The PDK used here is IHP SG13G2 with a modified .lib file: the timing, capacitance and power values were changed, while the .lef, .gds and wire RC files are unchanged. All results below are for the modified .lib, and differ from what the original PDK gives.

$ cat src/rtl/counter_tap_led_sequencer.sv
// counter_tap_led_sequencer: picks one bit of the upstream free-running counter as a time base,
// turns its rising edge into a one-cycle tick, and advances an LED pattern on each tick.
// Patterns: rotate left, rotate right, bounce, binary count. wrap pulses once per period.
// Optional build macro LED_PWM_DIM_EN: gates the LED bank with a registered PWM enable
// derived from counter[3:0] < duty. Without it, duty is ignored.
module counter_tap_led_sequencer #(
    parameter int unsigned LED_W = 8,
    parameter int unsigned CNT_W = 27
) (
    input  logic             clk,
    input  logic             rst,
    input  logic [CNT_W-1:0] counter,
    input  logic [4:0]       tap_sel,
    input  logic             enable,
    input  logic [1:0]       mode,
    input  logic [3:0]       duty,
    output logic             tick,
    output logic             wrap,
    output logic [LED_W-1:0] leds
);

    localparam int unsigned IDX_W = $clog2(CNT_W);

    typedef enum logic {StIdle, StRun} seq_state_e;
    typedef enum logic {DirLeft, DirRight} dir_e;

    localparam logic [1:0] ModeRotL   = 2'd0;
    localparam logic [1:0] ModeRotR   = 2'd1;
    localparam logic [1:0] ModeBounce = 2'd2;
    localparam logic [1:0] ModeCount  = 2'd3;

    // ------------------------------------------------------------------
    // Time base: tap selection, edge detection, tick generation
    // ------------------------------------------------------------------
    logic [IDX_W-1:0] idx;
    logic [IDX_W-1:0] idx_q;
    logic             tap_bit;
    logic             tap_q;
    logic             tap_chg;
    logic             suppress_q;
    logic             tick_d;
    logic             tick_q;

    // Clamp the tap index to the top counter bit and detect a tap change.
    always_comb begin
        if (32'(tap_sel) > CNT_W - 1) begin
            idx = IDX_W'(CNT_W - 1);
        end else begin
            idx = IDX_W'(tap_sel);
        end
        tap_bit = counter[idx];
        tap_chg = (idx != idx_q);
    end

    // Rising edge of the tapped bit; a tap change masks the edge it would fake
    // (tap_q still holds the old bit) and the cycle after it.
    always_comb begin
        tick_d = tap_bit & ~tap_q & ~suppress_q & ~tap_chg;
    end

    // Tap history, suppress flag and registered tick.
    always_ff @(posedge clk) begin
        if (rst) begin
            idx_q      <= '0;
            tap_q      <= 1'b0;
            suppress_q <= 1'b1;
            tick_q     <= 1'b0;
        end else begin
            idx_q      <= idx;
            tap_q      <= tap_bit;
            suppress_q <= tap_chg;
            tick_q     <= tick_d;
        end
    end

    // ------------------------------------------------------------------
    // Pattern sequencer
    // ------------------------------------------------------------------
    seq_state_e       seq_st;
    logic [LED_W-1:0] pattern_q;
    logic [LED_W-1:0] pattern_d;
    dir_e             dir_q;
    dir_e             dir_d;
    logic [1:0]       mode_q;
    logic [1:0]       mode_d;
    logic             wrap_q;
    logic             wrap_d;

    function automatic logic is_onehot(input logic [LED_W-1:0] p);
        return (p != '0) && ((p & (p - LED_W'(1))) == '0);
    endfunction

    // RUN/IDLE follows enable with no added latency.
    always_comb begin
        seq_st = enable ? StRun : StIdle;
    end

    // Next pattern, direction, latched mode and wrap for the tick-closing edge.
    always_comb begin
        pattern_d = pattern_q;
        dir_d     = dir_q;
        mode_d    = mode_q;
        wrap_d    = 1'b0;
        if (seq_st == StRun && tick_q) begin
            if (mode != mode_q) begin
                // A new mode restarts from its start pattern rather than stepping.
                mode_d    = mode;
                pattern_d = (mode == ModeCount) ? '0 : LED_W'(1);
                dir_d     = DirLeft;
            end else begin
                unique case (mode_q)
                    ModeRotL: begin
                        pattern_d = {pattern_q[LED_W-2:0], pattern_q[LED_W-1]};
                        wrap_d    = pattern_q[LED_W-1];
                    end
                    ModeRotR: begin
                        pattern_d = {pattern_q[0], pattern_q[LED_W-1:1]};
                        wrap_d    = pattern_q[0];
                    end
                    ModeBounce: begin
                        if (!is_onehot(pattern_q)) begin
                            pattern_d = LED_W'(1);
                            dir_d     = DirLeft;
                        end else if (dir_q == DirLeft) begin
                            if (pattern_q[LED_W-1]) begin
                                dir_d     = DirRight;
                                pattern_d = pattern_q >> 1;
                            end else begin
                                pattern_d = pattern_q << 1;
                            end
                        end else begin
                            if (pattern_q[0]) begin
                                // Leaving bit 0 closes one bounce period.
                                dir_d     = DirLeft;
                                pattern_d = pattern_q << 1;
                                wrap_d    = 1'b1;
                            end else begin
                                pattern_d = pattern_q >> 1;
                            end
                        end
                    end
                    ModeCount: begin
                        pattern_d = pattern_q + LED_W'(1);
                        wrap_d    = &pattern_q;
                    end
                    default: begin
                        pattern_d = pattern_q;
                    end
                endcase
            end
        end
    end

    // Sequencer state registers.
    always_ff @(posedge clk) begin
        if (rst) begin
            pattern_q <= LED_W'(1);
            dir_q     <= DirLeft;
            mode_q    <= ModeRotL;
            wrap_q    <= 1'b0;
        end else begin
            pattern_q <= pattern_d;
            dir_q     <= dir_d;
            mode_q    <= mode_d;
            wrap_q    <= wrap_d;
        end
    end

    assign tick = tick_q;
    assign wrap = wrap_q;

`ifdef LED_PWM_DIM_EN
    logic pwm_q;

    // PWM enable from the low counter nibble; one cycle of latency on leds only.
    always_ff @(posedge clk) begin
        if (rst) begin
            pwm_q <= 1'b0;
        end else begin
            pwm_q <= (counter[3:0] < duty);
        end
    end

    assign leds = pattern_q & {LED_W{pwm_q}};
`else
    logic unused_duty;
    assign unused_duty = ^duty;
    assign leds        = pattern_q;
`endif

endmodule
$ cat config.mk
export PLATFORM = ihp-sg13g2
export DESIGN_NAME = counter_tap_led_sequencer
export DESIGN_NICKNAME = d
export VERILOG_FILES = /design/src/rtl/counter_tap_led_sequencer.sv
export SDC_FILE = /design/constraint.sdc
export NUM_CORES = 1
export LEC_CHECK = 0
export BUFFER_PORTS_ARGS = -buffer_cell sg13g2_buf_2
export CAP_MARGIN = 0
export CORE_ASPECT_RATIO = 0.9
export CORE_UTILIZATION = 41
export DETAILED_ROUTE_END_ITERATION = 16
export LIB_FILES = /design/modified/sg13g2_stdcell_typ_1p20V_25C.lib
export PLACE_DENSITY = 0.74
export SYNTH_ARGS = -nofsm -noshare
export SYNTH_HDL_FRONTEND = slang
export SYNTH_SLANG_ARGS = --single-unit
$ cat constraint.sdc
create_clock -name clk -period 3.3 [get_ports clk]
set_clock_uncertainty 0.15 [all_clocks]
set_input_delay 0.165 -clock clk [delete_from_list [all_inputs] [get_ports clk]]
set_output_delay 0.165 -clock clk [all_outputs]
set_load 0.02 [all_outputs]
$ cat ihp-sg13g2_excerpts/config.mk
# Excerpt of ihp-sg13g2/config.mk
# A value set with ?= is a default, which the design's own settings replace.
export DONT_USE_CELLS += \
sg13g2_lgcp_1 \
sg13g2_sighold \
sg13g2_slgcp_1 \
sg13g2_dfrbp_2
export MIN_ROUTING_LAYER    ?= Metal2
export MAX_ROUTING_LAYER    ?= Metal5
$ cat ihp-sg13g2_excerpts/tech.lef
# Excerpt of ihp-sg13g2/lef/sg13g2_tech.lef
LAYER Metal2
  TYPE ROUTING ;
  DIRECTION VERTICAL ;
  PITCH 0.48 ;
  WIDTH 0.20 ;
END Metal2
LAYER Metal3
  TYPE ROUTING ;
  DIRECTION HORIZONTAL ;
  PITCH 0.42 ;
  WIDTH 0.20 ;
END Metal3
LAYER Metal4
  TYPE ROUTING ;
  DIRECTION VERTICAL ;
  PITCH 0.48 ;
  WIDTH 0.20 ;
END Metal4
LAYER Metal5
  TYPE ROUTING ;
  DIRECTION HORIZONTAL ;
  PITCH 0.42 ;
  WIDTH 0.20 ;
END Metal5
# Excerpt of ihp-sg13g2/lef/sg13g2_stdcell.lef
SITE CoreSite
  CLASS CORE ;
  SIZE 0.48 BY 3.78 ;
END CoreSite
$ cat ihp-sg13g2_excerpts/setRC.tcl
# Excerpt of ihp-sg13g2/setRC.tcl
# kohm/um and pF/um, for estimates until the routed wires are extracted.
set_layer_rc -layer Metal2 -resistance 2.53519E-03 -capacitance 1.69121E-04
set_layer_rc -layer Metal3 -resistance 1.54329E-03 -capacitance 1.82832E-04
set_layer_rc -layer Metal4 -resistance 6.31424E-04 -capacitance 1.66454E-04
set_layer_rc -layer Metal5 -resistance 6.84051E-04 -capacitance 8.57431E-05
set_wire_rc -signal -resistance 2.07259E-03 -capacitance 1.73072E-04
set_wire_rc -clock -resistance 2.48603E-03 -capacitance 1.44812E-04
$ cat ihp-sg13g2_excerpts/modified/cells.lib
/* modified .lib (not the original values) */
/* Excerpt of the modified library that the flow read. Cells: for some kinds of gate, the type with
   the most instances after synthesis. It also covers part of the worst setup path after layout.
   Some of that path's arcs have their delay table, with only the index points near the path's slews
   and loads. Of an arc's conditions, only those that set its delay on the path are kept. Further
   tables are examples, with their first few index points only. Everything else is left out. */
/* /design/modified/sg13g2_stdcell_typ_1p20V_25C.lib (modified) */
library (sg13g2_stdcell_typ_1p20V_25C) {
  delay_model : table_lookup;
  capacitive_load_unit (1,pf);
  leakage_power_unit : "1pW";
  time_unit : "1ns";
  voltage_unit : "1V";
  input_threshold_pct_fall : 50;
  input_threshold_pct_rise : 50;
  nom_voltage : 1.2;
  output_threshold_pct_fall : 50;
  output_threshold_pct_rise : 50;
  slew_lower_threshold_pct_fall : 20;
  slew_lower_threshold_pct_rise : 20;
  slew_upper_threshold_pct_fall : 80;
  slew_upper_threshold_pct_rise : 80;
  power_lut_template (POWER_7x7ds1) {
    variable_1 : input_transition_time;
    variable_2 : total_output_net_capacitance;
  }
  lu_table_template (TIMING_DELAY_7x7ds1) {
    variable_1 : input_net_transition;
    variable_2 : total_output_net_capacitance;
  }
  power_lut_template (passive_POWER_7x1ds1) {
    variable_1 : input_transition_time;
  }
  cell (sg13g2_a21oi_1) {
    area : 9.072;
    cell_leakage_power : 103.029;
    pin (Y) {
      direction : "output";
      function : "!((A1*A2)+B1)";
      max_capacitance : 0.3;
      timing () {
        related_pin : "A1";
        timing_sense : negative_unate;
        timing_type : combinational;
        cell_rise (TIMING_DELAY_7x7ds1) {
          index_1 ("0.0186, 0.0966, 0.174");
          index_2 ("0.001, 0.0234, 0.039");
          values ( \
            "0.0619215, 0.235888, 0.354732", \
            "0.0958951, 0.278734, 0.398137", \
            "0.114492, 0.314757, 0.435679" \
          );
        }
      }
      internal_power () {
        related_pin : "B1";
        rise_power (POWER_7x7ds1) {
          index_1 ("0.0186, 0.0966, 0.174");
          index_2 ("0.001, 0.0234");
          values ( \
            "0.00218273, 0.00261823", \
            "0.00212488, 0.00237601", \
            "0.00227476, 0.0023015" \
          );
        }
      }
    }
    pin (A1) {
      direction : "input";
      capacitance : 0.00271253;
    }
    pin (A2) {
      direction : "input";
      capacitance : 0.00274454;
    }
    pin (B1) {
      direction : "input";
      capacitance : 0.00259046;
    }
  }
  cell (sg13g2_and2_1) {
    area : 9.072;
    cell_leakage_power : 143.114;
    pin (X) {
      direction : "output";
      function : "(A*B)";
      max_capacitance : 0.3;
      timing () {
        related_pin : "A";
        timing_sense : positive_unate;
        timing_type : combinational;
        cell_rise (TIMING_DELAY_7x7ds1) {
          index_1 ("0.0186, 0.0966");
          index_2 ("0.001, 0.0234");
          values ( \
            "0.0901646, 0.183712", \
            "0.133943, 0.228813" \
          );
        }
      }
    }
    pin (A) {
      direction : "input";
      capacitance : 0.00203405;
    }
    pin (B) {
      direction : "input";
      capacitance : 0.0020289;
    }
  }
  cell (sg13g2_buf_1) {
    area : 7.2576;
    pin (X) {
      direction : "output";
      function : "A";
      max_capacitance : 0.3;
      timing () {
        related_pin : "A";
        timing_sense : positive_unate;
        timing_type : combinational;
        cell_rise (TIMING_DELAY_7x7ds1) {
          index_1 ("0.0966, 0.174, 0.3294");
          index_2 ("0.001, 0.0234");
          values ( \
            "0.103718, 0.186535", \
            "0.129735, 0.213474", \
            "0.166135, 0.25338" \
          );
        }
      }
    }
    pin (A) {
      direction : "input";
      capacitance : 0.00255763;
    }
  }
  cell (sg13g2_buf_2) {
    area : 9.072;
    cell_leakage_power : 161.575;
    pin (X) {
      direction : "output";
      function : "A";
      max_capacitance : 0.6;
    }
    pin (A) {
      direction : "input";
      capacitance : 0.00295976;
    }
  }
  cell (sg13g2_dfrbpq_1) {
    area : 48.9888;
    cell_leakage_power : 459.464;
    pin (Q) {
      direction : "output";
      function : "IQ";
      max_capacitance : 0.3;
      timing () {
        related_pin : "CLK";
        timing_sense : non_unate;
        timing_type : rising_edge;
        cell_rise (TIMING_DELAY_7x7ds1) {
          index_1 ("0.0186, 0.0966");
          index_2 ("0.001, 0.0234");
          values ( \
            "0.214147, 0.303532", \
            "0.26562, 0.355792" \
          );
        }
      }
    }
    pin (CLK) {
      direction : "input";
      capacitance : 0.00218805;
      internal_power () {
        rise_power (passive_POWER_7x1ds1) {
          index_1 ("0.0186, 0.0966");
          values ( \
            "0.0108259, 0.0104473" \
          );
        }
      }
    }
    pin (D) {
      direction : "input";
      capacitance : 0.0011215;
    }
    pin (RESET_B) {
      direction : "input";
      capacitance : 0.00401846;
    }
    ff (IQ,IQN) {
      clear : "RESET_B'";
      clocked_on : "CLK";
      next_state : "D";
    }
  }
  cell (sg13g2_inv_1) {
    area : 5.4432;
    cell_leakage_power : 34.6518;
    pin (Y) {
      direction : "output";
      function : "!(A)";
      max_capacitance : 0.3;
      timing () {
        related_pin : "A";
        timing_sense : negative_unate;
        timing_type : combinational;
        cell_rise (TIMING_DELAY_7x7ds1) {
          index_1 ("0.0186, 0.0966, 0.174");
          index_2 ("0.001, 0.0234, 0.039");
          values ( \
            "0.0180969, 0.0747093, 0.112761", \
            "0.0350534, 0.112094, 0.151661", \
            "0.0435242, 0.141706, 0.185889" \
          );
        }
      }
    }
    pin (A) {
      direction : "input";
      capacitance : 0.0031542;
    }
  }
  cell (sg13g2_mux2_1) {
    area : 18.144;
    cell_leakage_power : 172.437;
    pin (X) {
      direction : "output";
      function : "(!S*A0)+(S*A1)";
      max_capacitance : 0.3;
      timing () {
        related_pin : "A0";
        timing_sense : positive_unate;
        timing_type : combinational;
        cell_rise (TIMING_DELAY_7x7ds1) {
          index_1 ("0.0186, 0.0966");
          index_2 ("0.001, 0.0234");
          values ( \
            "0.118977, 0.225328", \
            "0.172459, 0.279311" \
          );
        }
      }
    }
    pin (A0) {
      direction : "input";
      capacitance : 0.00261372;
    }
    pin (A1) {
      direction : "input";
      capacitance : 0.00271153;
    }
    pin (S) {
      direction : "input";
      capacitance : 0.00474729;
    }
  }
  cell (sg13g2_nand2_1) {
    area : 7.2576;
    cell_leakage_power : 79.6207;
    pin (Y) {
      direction : "output";
      function : "!(A*B)";
      max_capacitance : 0.3;
      timing () {
        related_pin : "B";
        timing_sense : negative_unate;
        timing_type : combinational;
        cell_fall (TIMING_DELAY_7x7ds1) {
          index_1 ("0.174, 0.3294, 0.6408");
          index_2 ("0.001, 0.0234");
          values ( \
            "0.110957, 0.294539", \
            "0.1385, 0.371379", \
            "0.175088, 0.490943" \
          );
        }
      }
    }
    pin (A) {
      direction : "input";
      capacitance : 0.0024819;
    }
    pin (B) {
      direction : "input";
      capacitance : 0.00256118;
    }
  }
  cell (sg13g2_nand2b_1) {
    area : 9.072;
    pin (Y) {
      direction : "output";
      function : "!(!A_N*B)";
      max_capacitance : 0.3;
      timing () {
        related_pin : "A_N";
        timing_sense : positive_unate;
        timing_type : combinational;
        cell_rise (TIMING_DELAY_7x7ds1) {
          index_1 ("0.0186, 0.0966");
          index_2 ("0.001, 0.0234");
          values ( \
            "0.0781349, 0.176345", \
            "0.128162, 0.227228" \
          );
        }
      }
    }
    pin (A_N) {
      direction : "input";
      capacitance : 0.00192827;
    }
    pin (B) {
      direction : "input";
      capacitance : 0.00260182;
    }
  }
  cell (sg13g2_nor2_1) {
    area : 7.2576;
    cell_leakage_power : 51.4126;
    pin (Y) {
      direction : "output";
      function : "!(A+B)";
      max_capacitance : 0.3;
      timing () {
        related_pin : "A";
        timing_sense : negative_unate;
        timing_type : combinational;
        cell_rise (TIMING_DELAY_7x7ds1) {
          index_1 ("0.3294, 0.6408, 1.263");
          index_2 ("0.001, 0.0234");
          values ( \
            "0.127176, 0.376601", \
            "0.152784, 0.47889", \
            "0.186952, 0.624587" \
          );
        }
      }
    }
    pin (A) {
      direction : "input";
      capacitance : 0.00255417;
    }
    pin (B) {
      direction : "input";
      capacitance : 0.00245201;
    }
  }
  cell (sg13g2_o21ai_1) {
    area : 9.072;
    cell_leakage_power : 78.5168;
    pin (Y) {
      direction : "output";
      function : "!((A1+A2)*B1)";
      max_capacitance : 0.3;
      timing () {
        related_pin : "A2";
        timing_sense : negative_unate;
        timing_type : combinational;
        cell_rise (TIMING_DELAY_7x7ds1) {
          index_1 ("0.0186, 0.0966");
          index_2 ("0.001, 0.0234");
          values ( \
            "0.0508809, 0.188237", \
            "0.0764707, 0.219233" \
          );
        }
      }
      internal_power () {
        related_pin : "B1";
        rise_power (POWER_7x7ds1) {
          index_1 ("0.0186, 0.0966, 0.174");
          index_2 ("0.001, 0.0234, 0.039");
          values ( \
            "0.00122556, 0.00159721, 0.00159169", \
            "0.00111457, 0.0014264, 0.00145461", \
            "0.00122187, 0.00132172, 0.0014204" \
          );
        }
      }
    }
    pin (A1) {
      direction : "input";
      capacitance : 0.00357384;
    }
    pin (A2) {
      direction : "input";
      capacitance : 0.00354104;
    }
    pin (B1) {
      direction : "input";
      capacitance : 0.00340221;
    }
  }
  cell (sg13g2_or2_1) {
    area : 9.072;
    cell_leakage_power : 60.8944;
    pin (X) {
      direction : "output";
      function : "(A+B)";
      max_capacitance : 0.3;
      timing () {
        related_pin : "A";
        timing_sense : positive_unate;
        timing_type : combinational;
        cell_rise (TIMING_DELAY_7x7ds1) {
          index_1 ("0.0186, 0.0966");
          index_2 ("0.001, 0.0234, 0.039");
          values ( \
            "0.0563667, 0.122341, 0.165774", \
            "0.0935304, 0.160028, 0.203514" \
          );
        }
      }
    }
    pin (A) {
      direction : "input";
      capacitance : 0.00266625;
    }
    pin (B) {
      direction : "input";
      capacitance : 0.00248089;
    }
  }
  cell (sg13g2_tiehi) {
    area : 7.2576;
    cell_leakage_power : 42.9689;
    pin (L_HI) {
      direction : "output";
      function : "1";
    }
  }
  cell (sg13g2_xor2_1) {
    area : 14.5152;
    cell_leakage_power : 201.451;
    pin (X) {
      direction : "output";
      function : "(A^B)";
      max_capacitance : 0.3;
      timing () {
        related_pin : "B";
        timing_sense : positive_unate;
        timing_type : combinational;
        when : "!A";
        cell_fall (TIMING_DELAY_7x7ds1) {
          index_1 ("0.0966, 0.174, 0.3294");
          index_2 ("0.001, 0.0234, 0.039");
          values ( \
            "0.10096, 0.157081, 0.189023", \
            "0.12009, 0.177622, 0.209948", \
            "0.14721, 0.207551, 0.239937" \
          );
        }
      }
    }
    pin (A) {
      direction : "input";
      capacitance : 0.00666451;
    }
    pin (B) {
      direction : "input";
      capacitance : 0.00595731;
    }
  }
}
The following results are with the modified .lib, not the original.
=== Word level (Yosys, flattened, before mapping) ===
Cells that the tools add are included.
W data, S select, Z words.

* Flip-flop bits (word level): 20
* Latch bits: 0
* Memory bits (writable): 0
* ROM bits: 0
* Memories: 0

* $add $sub $neg: 2
* Multipliers: 0
* Div/mod/pow operators: 0
* Magnitude comparators: 2
* Equal/unequal tests: 6
* Shifts and indexed selects: 0
* Multiplexer cells: 21
* Bitwise operators: 8
* Reductions and logical operators: 10

{| class="wikitable"
|+ Operators by type and width
! cell !! count
|-
| $mux W8 || 5
|-
| $pmux W8 S4 || 1
|-
| $mux W1 || 12
|-
| $add A8 B1 Y8 const B || 1
|-
| $and A8 B8 Y8 || 1
|-
| $logic_not A8 Y1 || 1
|-
| $reduce_and A8 Y1 || 1
|-
| $reduce_bool A8 Y1 || 1
|-
| $sub A8 B1 Y8 const B || 1
|-
| $eq A2 B2 Y1 const B || 3
|-
| $lt A5 B6 Y1 const B || 1
|-
| $bmux W1 S5 || 1
|-
| $gt A5 B5 Y1 const B || 1
|-
| $mux W5 || 1
|-
| $ne A5 B5 Y1 || 1
|-
| $not A1 Y1 || 4
|-
| $pmux W1 S4 || 1
|-
| $reduce_and A2 Y1 || 2
|-
| $and A1 B1 Y1 || 3
|-
| $reduce_or A3 Y1 || 1
|-
| $eq A2 B1 Y1 const B || 1
|-
| $logic_and A1 B1 Y1 || 2
|-
| $logic_not A2 Y1 || 1
|-
| $ne A2 B2 Y1 || 1
|-
| $reduce_bool A2 Y1 || 1
|}

=== Longest topological paths before layout ===
* Word-level depth: 7
* Gate-level depth with buffers: 8
* Mapped depth without buffers: 6

=== Least setup slack after synthesis ===
No wires, ideal clock.

* Path kind: register to register
* From: register pattern_q[2], in the netlist leds[2]
* To: register pattern_q[7], in the netlist leds[7]
* Library setup time: 181 ps
* Arrival: 1,417 ps
* Required time: 2,969 ps
* Setup slack: 1,553 ps
* Cell stages (with the launch flop): 7
* Path buffers: 0
* Period minus slack after synthesis: 1,747 ps
* Cells stage by stage: dfrbpq_1 nand4_1 nor2_1 nand2_1 xor2_1 o21ai_1 nand2b_1

* Word-level cells in the longest chain between the ends: 7

{| class="wikitable"
|+ Ends and longest elaborated chain
! element !! line !! source
|-
| start, declared || 80 || <nowiki>logic [LED_W-1:0] pattern_q;</nowiki>
|-
| start signal, assigned || 162 || <nowiki>pattern_q <= pattern_d;</nowiki>
|-
| $sub A8 B1 Y8 || 90 || <nowiki>return (p != '0) && ((p & (p - LED_W'(1))) == '0);</nowiki>
|-
| $and A8 B8 Y8 || 90 ||
|-
| $logic_not A8 Y1 || 90 ||
|-
| $logic_and A1 B1 Y1 || 90 ||
|-
| $mux W8 || 121 || <nowiki>if (!is_onehot(pattern_q)) begin</nowiki>
|-
| $pmux W8 S4 * || 111 || <nowiki>unique case (mode_q)</nowiki>
|-
| $mux W8 * || 105 || <nowiki>if (mode != mode_q) begin</nowiki>
|}

Every way passes the cells marked *; elsewhere a longest branch is shown, timed or not.
A chain may end at the register's enable or synchronous reset.

=== Worst setup path in the final report ===
* From: register pattern_q[0], in the netlist leds[0]
* To: register pattern_q[7], in the netlist leds[7]

The elaborated chain is that of the path after synthesis.

=== Cells and area after synthesis, for the excerpt's cell types ===
{| class="wikitable"
|+ Instances and area
! cell type !! count !! area of all instances (um^2)
|-
| o21ai_1 || 31 || 281.2
|-
| nand2_1 || 26 || 188.7
|-
| a21oi_1 || 23 || 208.7
|-
| dfrbpq_1 || 20 || 979.8
|-
| inv_1 || 17 || 92.5
|-
| nor2_1 || 16 || 116.1
|-
| and2_1 || 11 || 99.8
|-
| nand2b_1 || 8 || 72.6
|-
| xor2_1 || 7 || 101.6
|-
| mux2_1 || 6 || 108.9
|-
| or2_1 || 6 || 54.4
|-
| buf_2 || 5 || 45.4
|-
| buf_1 || 5 || 36.3
|-
| tiehi || 1 || 7.3
|-
| types not in the excerpt (20) || 88 || 1,026.6
|-
| all cells || 270 || 3,419.8
|}

=== Worst setup path after layout, arc by arc ===
With extracted wires. A load is pins plus wire; the timer also models wire resistance, so a delay can differ from the table's value at that load.

* Path kind: register to register
* Launch clock arrival: 0.2410 ns

{| class="wikitable"
|+ Arc by arc
! cell type !! timing arc !! edge in and out !! wire delay to the input (ns) !! input transition (ns) !! fanout !! load capacitance (pF) !! cell delay (ns) !! arrival at the output (ns)
|-
| dfrbpq_1 || CLK -> Q || rise -> rise || 0.0000 || 0.0450 || 5 || 0.0203 || 0.3088 || 0.5498
|-
| buf_1 || A -> X || rise -> rise || 0.0002 || 0.1231 || 6 || 0.0230 || 0.1943 || 0.7444
|-
| nand4_1 || A -> Y || rise -> fall || 0.0001 || 0.1262 || 5 || 0.0239 || 0.4287 || 1.1732
|-
| nor2_1 || A -> Y || fall -> rise || 0.0005 || 0.4380 || 3 || 0.0173 || 0.3366 || 1.5102
|-
| nand2_1 || B -> Y || rise -> fall || 0.0003 || 0.2847 || 1 || 0.0065 || 0.1846 || 1.6951
|-
| xor2_1 || B -> X || fall -> fall || 0.0000 || 0.1219 || 1 || 0.0039 || 0.1146 || 1.8097
|-
| o21ai_1 || A2 -> Y || fall -> rise || 0.0000 || 0.0544 || 1 || 0.0033 || 0.0770 || 1.8867
|-
| nand2b_1 || A_N -> Y || rise -> rise || 0.0000 || 0.0741 || 1 || 0.0015 || 0.1158 || 2.0026
|}

* Arrival: 2.0026 ns
* Required time: 3.2224 ns
* Setup slack: 1.2198 ns

The following results are with the modified .lib, not the original.
==> flow_metrics.env <==
export IMPL_outcome="finished, final reports clean"
export IMPL_start_util_pct=42.8
export IMPL_ys_ff_latch=20
export IMPL_clock_latency_ns=0.24
export IMPL_grt_max_degree=9
export IMPL_yosys_warnings=1
export IMPL_fmax_mhz=481
export IMPL_fin_util_pct=50.3
export IMPL_area_growth_pct=17.5
export IMPL_vdd_drop_max_uv=907
export IMPL_synthXorXnorAreaFrac_pct=3.40
export IMPL_synth_cells=270
export IMPL_rsz0062_at_grt="no"
export IMPL_routedWlPerCell_um=21.8
export IMPL_fp_dieH_um=122
export IMPL_worst_hold_path_type="primary input to flop"
export IMPL_grt_pass1_wl_um=12500
export IMPL_clock_sinks=20
export IMPL_gr_usage_all_layers_pct=6.81
export IMPL_post_synth_and_or_nand_nor_area_fraction_pct=35.1
export IMPL_drv_cap=0
export IMPL_die_area_sq_um=16000
export IMPL_die_w_um=131
export IMPL_setup_violations=0
export IMPL_min_period_ns=2.08
export IMPL_antenna_found_initial=0
export IMPL_cts_resized=0
export IMPL_hold_violations=0
export IMPL_r2r_slack_ns=1.22
export IMPL_fin_crit_sh_pct=63.0
export IMPL_synth_comb_area_leader="simple AND/OR/NAND/NOR gates"
export IMPL_syn_area_sq_um=3420
export IMPL_clk_pin_slew_ns=0.05
export IMPL_ant_nets=0
export IMPL_grt_use_metal3_pct=9.86
export IMPL_cts_hold_buf=0
export IMPL_synth_distinct_cells=34
export IMPL_gp_congestion=0.487
export IMPL_post_cts_setup_buffers=0
export IMPL_leakage_nw=197
export IMPL_synth_yosys_seq_area_share_pct=28.7
export IMPL_grt_use_metal4_pct=0
export IMPL_drtIter0Drc=85
export IMPL_hold_path_depth=3
export IMPL_h_tree_depth=2
export IMPL_crit_type="flop to flop"
export IMPL_max_slew_margin_pct=81.7
export IMPL_row_count=22
export IMPL_n_tap_cell=0
export IMPL_worstMarginPinSlew_ns=0.459
export IMPL_worst_endpoint_required_ns=3.22
export IMPL_gr_total_overflow=0
export IMPL_reg2reg_from="leds[0]"
export IMPL_worstHoldStart="enable"
export IMPL_cts_buffer_depth=2
export IMPL_hpwl_um=6130
export IMPL_ios=51
export IMPL_drv_fanout=0
export IMPL_total_power_uw=487
export IMPL_p_per_area_nw_per_um2=121
export IMPL_io_buffers=46
export IMPL_numCtsBuffers=5
export IMPL_worstSetupEndpointType="flop"
export IMPL_top_usage_layer="Metal2"
export IMPL_first_global_vias=2100
export IMPL_muxShareOfSynthArea_pct=3.18
export IMPL_fill_cells=511
export IMPL_synth_compound_area_share_pct=21.2
export IMPL_nNetsFinal=390
export IMPL_grt_use_metal2_pct=18.8
export IMPL_cts_tree="built"
export IMPL_avgViaCountPerCell=6.07
export IMPL_layout_drive_gt1_share_pct=17.9
export IMPL_cp_start_kind="flop"
export IMPL_core_area_sq_um=7980
export IMPL_whs_endpoint="leds[0]"
export IMPL_cts_root_buf="buf_4"
export IMPL_reg2regPathDepth=7
export IMPL_detail_route_drc_violations=0
export IMPL_diodes=0
export IMPL_timing_hold_ws_ns=0.0373
export IMPL_final_max_slew_violation_count=0
export IMPL_tns_ns=0
export IMPL_routed_wl_um=7560
export IMPL_path_max_fanout=6
export IMPL_crit_arrival_ns=2.00
export IMPL_first_pass_iters=4
export IMPL_synthFlopType="dfrbpq_1"
export IMPL_syn_area_per_cell_sq_um=12.7
export IMPL_reg2reg_to="leds[7]"
export IMPL_route_vias_total=2105
[critical path, stage by stage, from the launching register on]
cell and delay (ns):
dfrbpq_1 0.31, buf_1 0.19, nand4_1 0.43, nor2_1 0.34, nand2_1 0.18, xor2_1 0.11
o21ai_1 0.08, nand2b_1 0.12
[layer usage]
metal   part of all wire, %  wire (um)
Metal5                0.040          3
Metal4                  4.1        312
Metal3                   42       3180
Metal2                   54       4060
[power by group]
part,switching (mW),internal [mW],total [mW]
Clock,0.0468,0.0592,0.106
Combinational,0.0296,0.0287,0.0583
Sequential,0.00112,0.322,0.323
Total,0.0775,0.409,0.487
[sequential cells by signal, summed over array words and instances (netlist names)]
name	flops
mode_q	2
dir_q	1
wrap	1
leds	8
tick	1
suppress_q	1
tap_q	1
idx_q	5
[through the flow]
stage                     setup WS, ns  area [sq um]  cells
final                             1.22          4020    347
after global routing             0.965          4020    347
after CTS                         1.23          4020    347
after detailed placement          1.25          3940    342
after global placement            1.26          3940    342
after floorplan                   1.55          3560    289
[cells by family after synthesis]
logic type | Yosys count
xor+xnor | 8
mux | 6
buf+inv | 32
flops | 20
other cells | 1
compound gates | 73
simple gates | 130
[layout make-up]
cell class	instances	area, sq um	share of cell area (%)
tie cells	20	145	3.61
clock buffers	5	72.6	1.81
multi-input cells	217	2150	53.5
repair buffers	68	577	14.4
flip-flops and latches	20	980	24.4
inverters	17	92.5	2.30
[worst max path at each step]
stage,startpoint,to,slack [ns],depth (start not counted)
3_5_place_dp,tick,leds[2],1.25,5
3_3_place_gp,tick,leds[6],1.26,5
6_report,leds[0],leds[7],1.22,7
4_1_cts,tick,leds[2],1.23,5
2_1_floorplan,leds[2],leds[7],1.55,6
5_1_grt,leds[0],leds[7],0.96,7
[layout by cell type, fill, tap and decap left out]
cell type  synthesis  final
a21o_1             3      3
a21o_2             1      1
a21oi_1           23     23
a21oi_2            1      1
a221oi_1           4      4
a22oi_1           10     10
and2_1            11     11
and3_1             3      3
buf_1              5     22
buf_2              5     46
buf_4              1      5
dfrbpq_1          20     20
inv_1             17     17
mux2_1             6      6
nand2_1           26     26
nand2_2            2      2
nand2b_1           8      8
nand3_1           15     15
nand3b_1           1      1
nand4_1           15     15
nor2_1            16     16
nor2_2             4      4
nor2b_1            6      6
nor3_1             7      7
nor3_2             2      2
nor4_1             4      4
nor4_2             1      1
o21ai_1           31     31
or2_1              6      6
or3_1              3      3
tiehi              1     20
xnor2_1            1      1
xor2_1             7      7
[synthesized netlist by cell type, types with 3 or more instances]
cell / instances / share of area, %
nor2b_1: 6 / 1.6
and3_1: 3 / 1.1
a221oi_1: 4 / 1.7
dfrbpq_1: 20 / 29
nand4_1: 15 / 4.8
o21ai_1: 31 / 8.2
nor4_1: 4 / 1.3
nand2_1: 26 / 5.5
mux2_1: 6 / 3.2
nor2_2: 4 / 1.3
or2_1: 6 / 1.6
a21o_1: 3 / 1.1
a21oi_1: 23 / 6.1
xor2_1: 7 / 3.0
nand2b_1: 8 / 2.1
buf_1: 5 / 1.1
or3_1: 3 / 1.1
inv_1: 17 / 2.7
buf_2: 5 / 1.3
and2_1: 11 / 2.9
a22oi_1: 10 / 3.2
nor2_1: 16 / 3.4
nor3_1: 7 / 1.9
nand3_1: 15 / 4.0
buf_8: 4 / 2.8
Power figures use the tool's default switching activity.
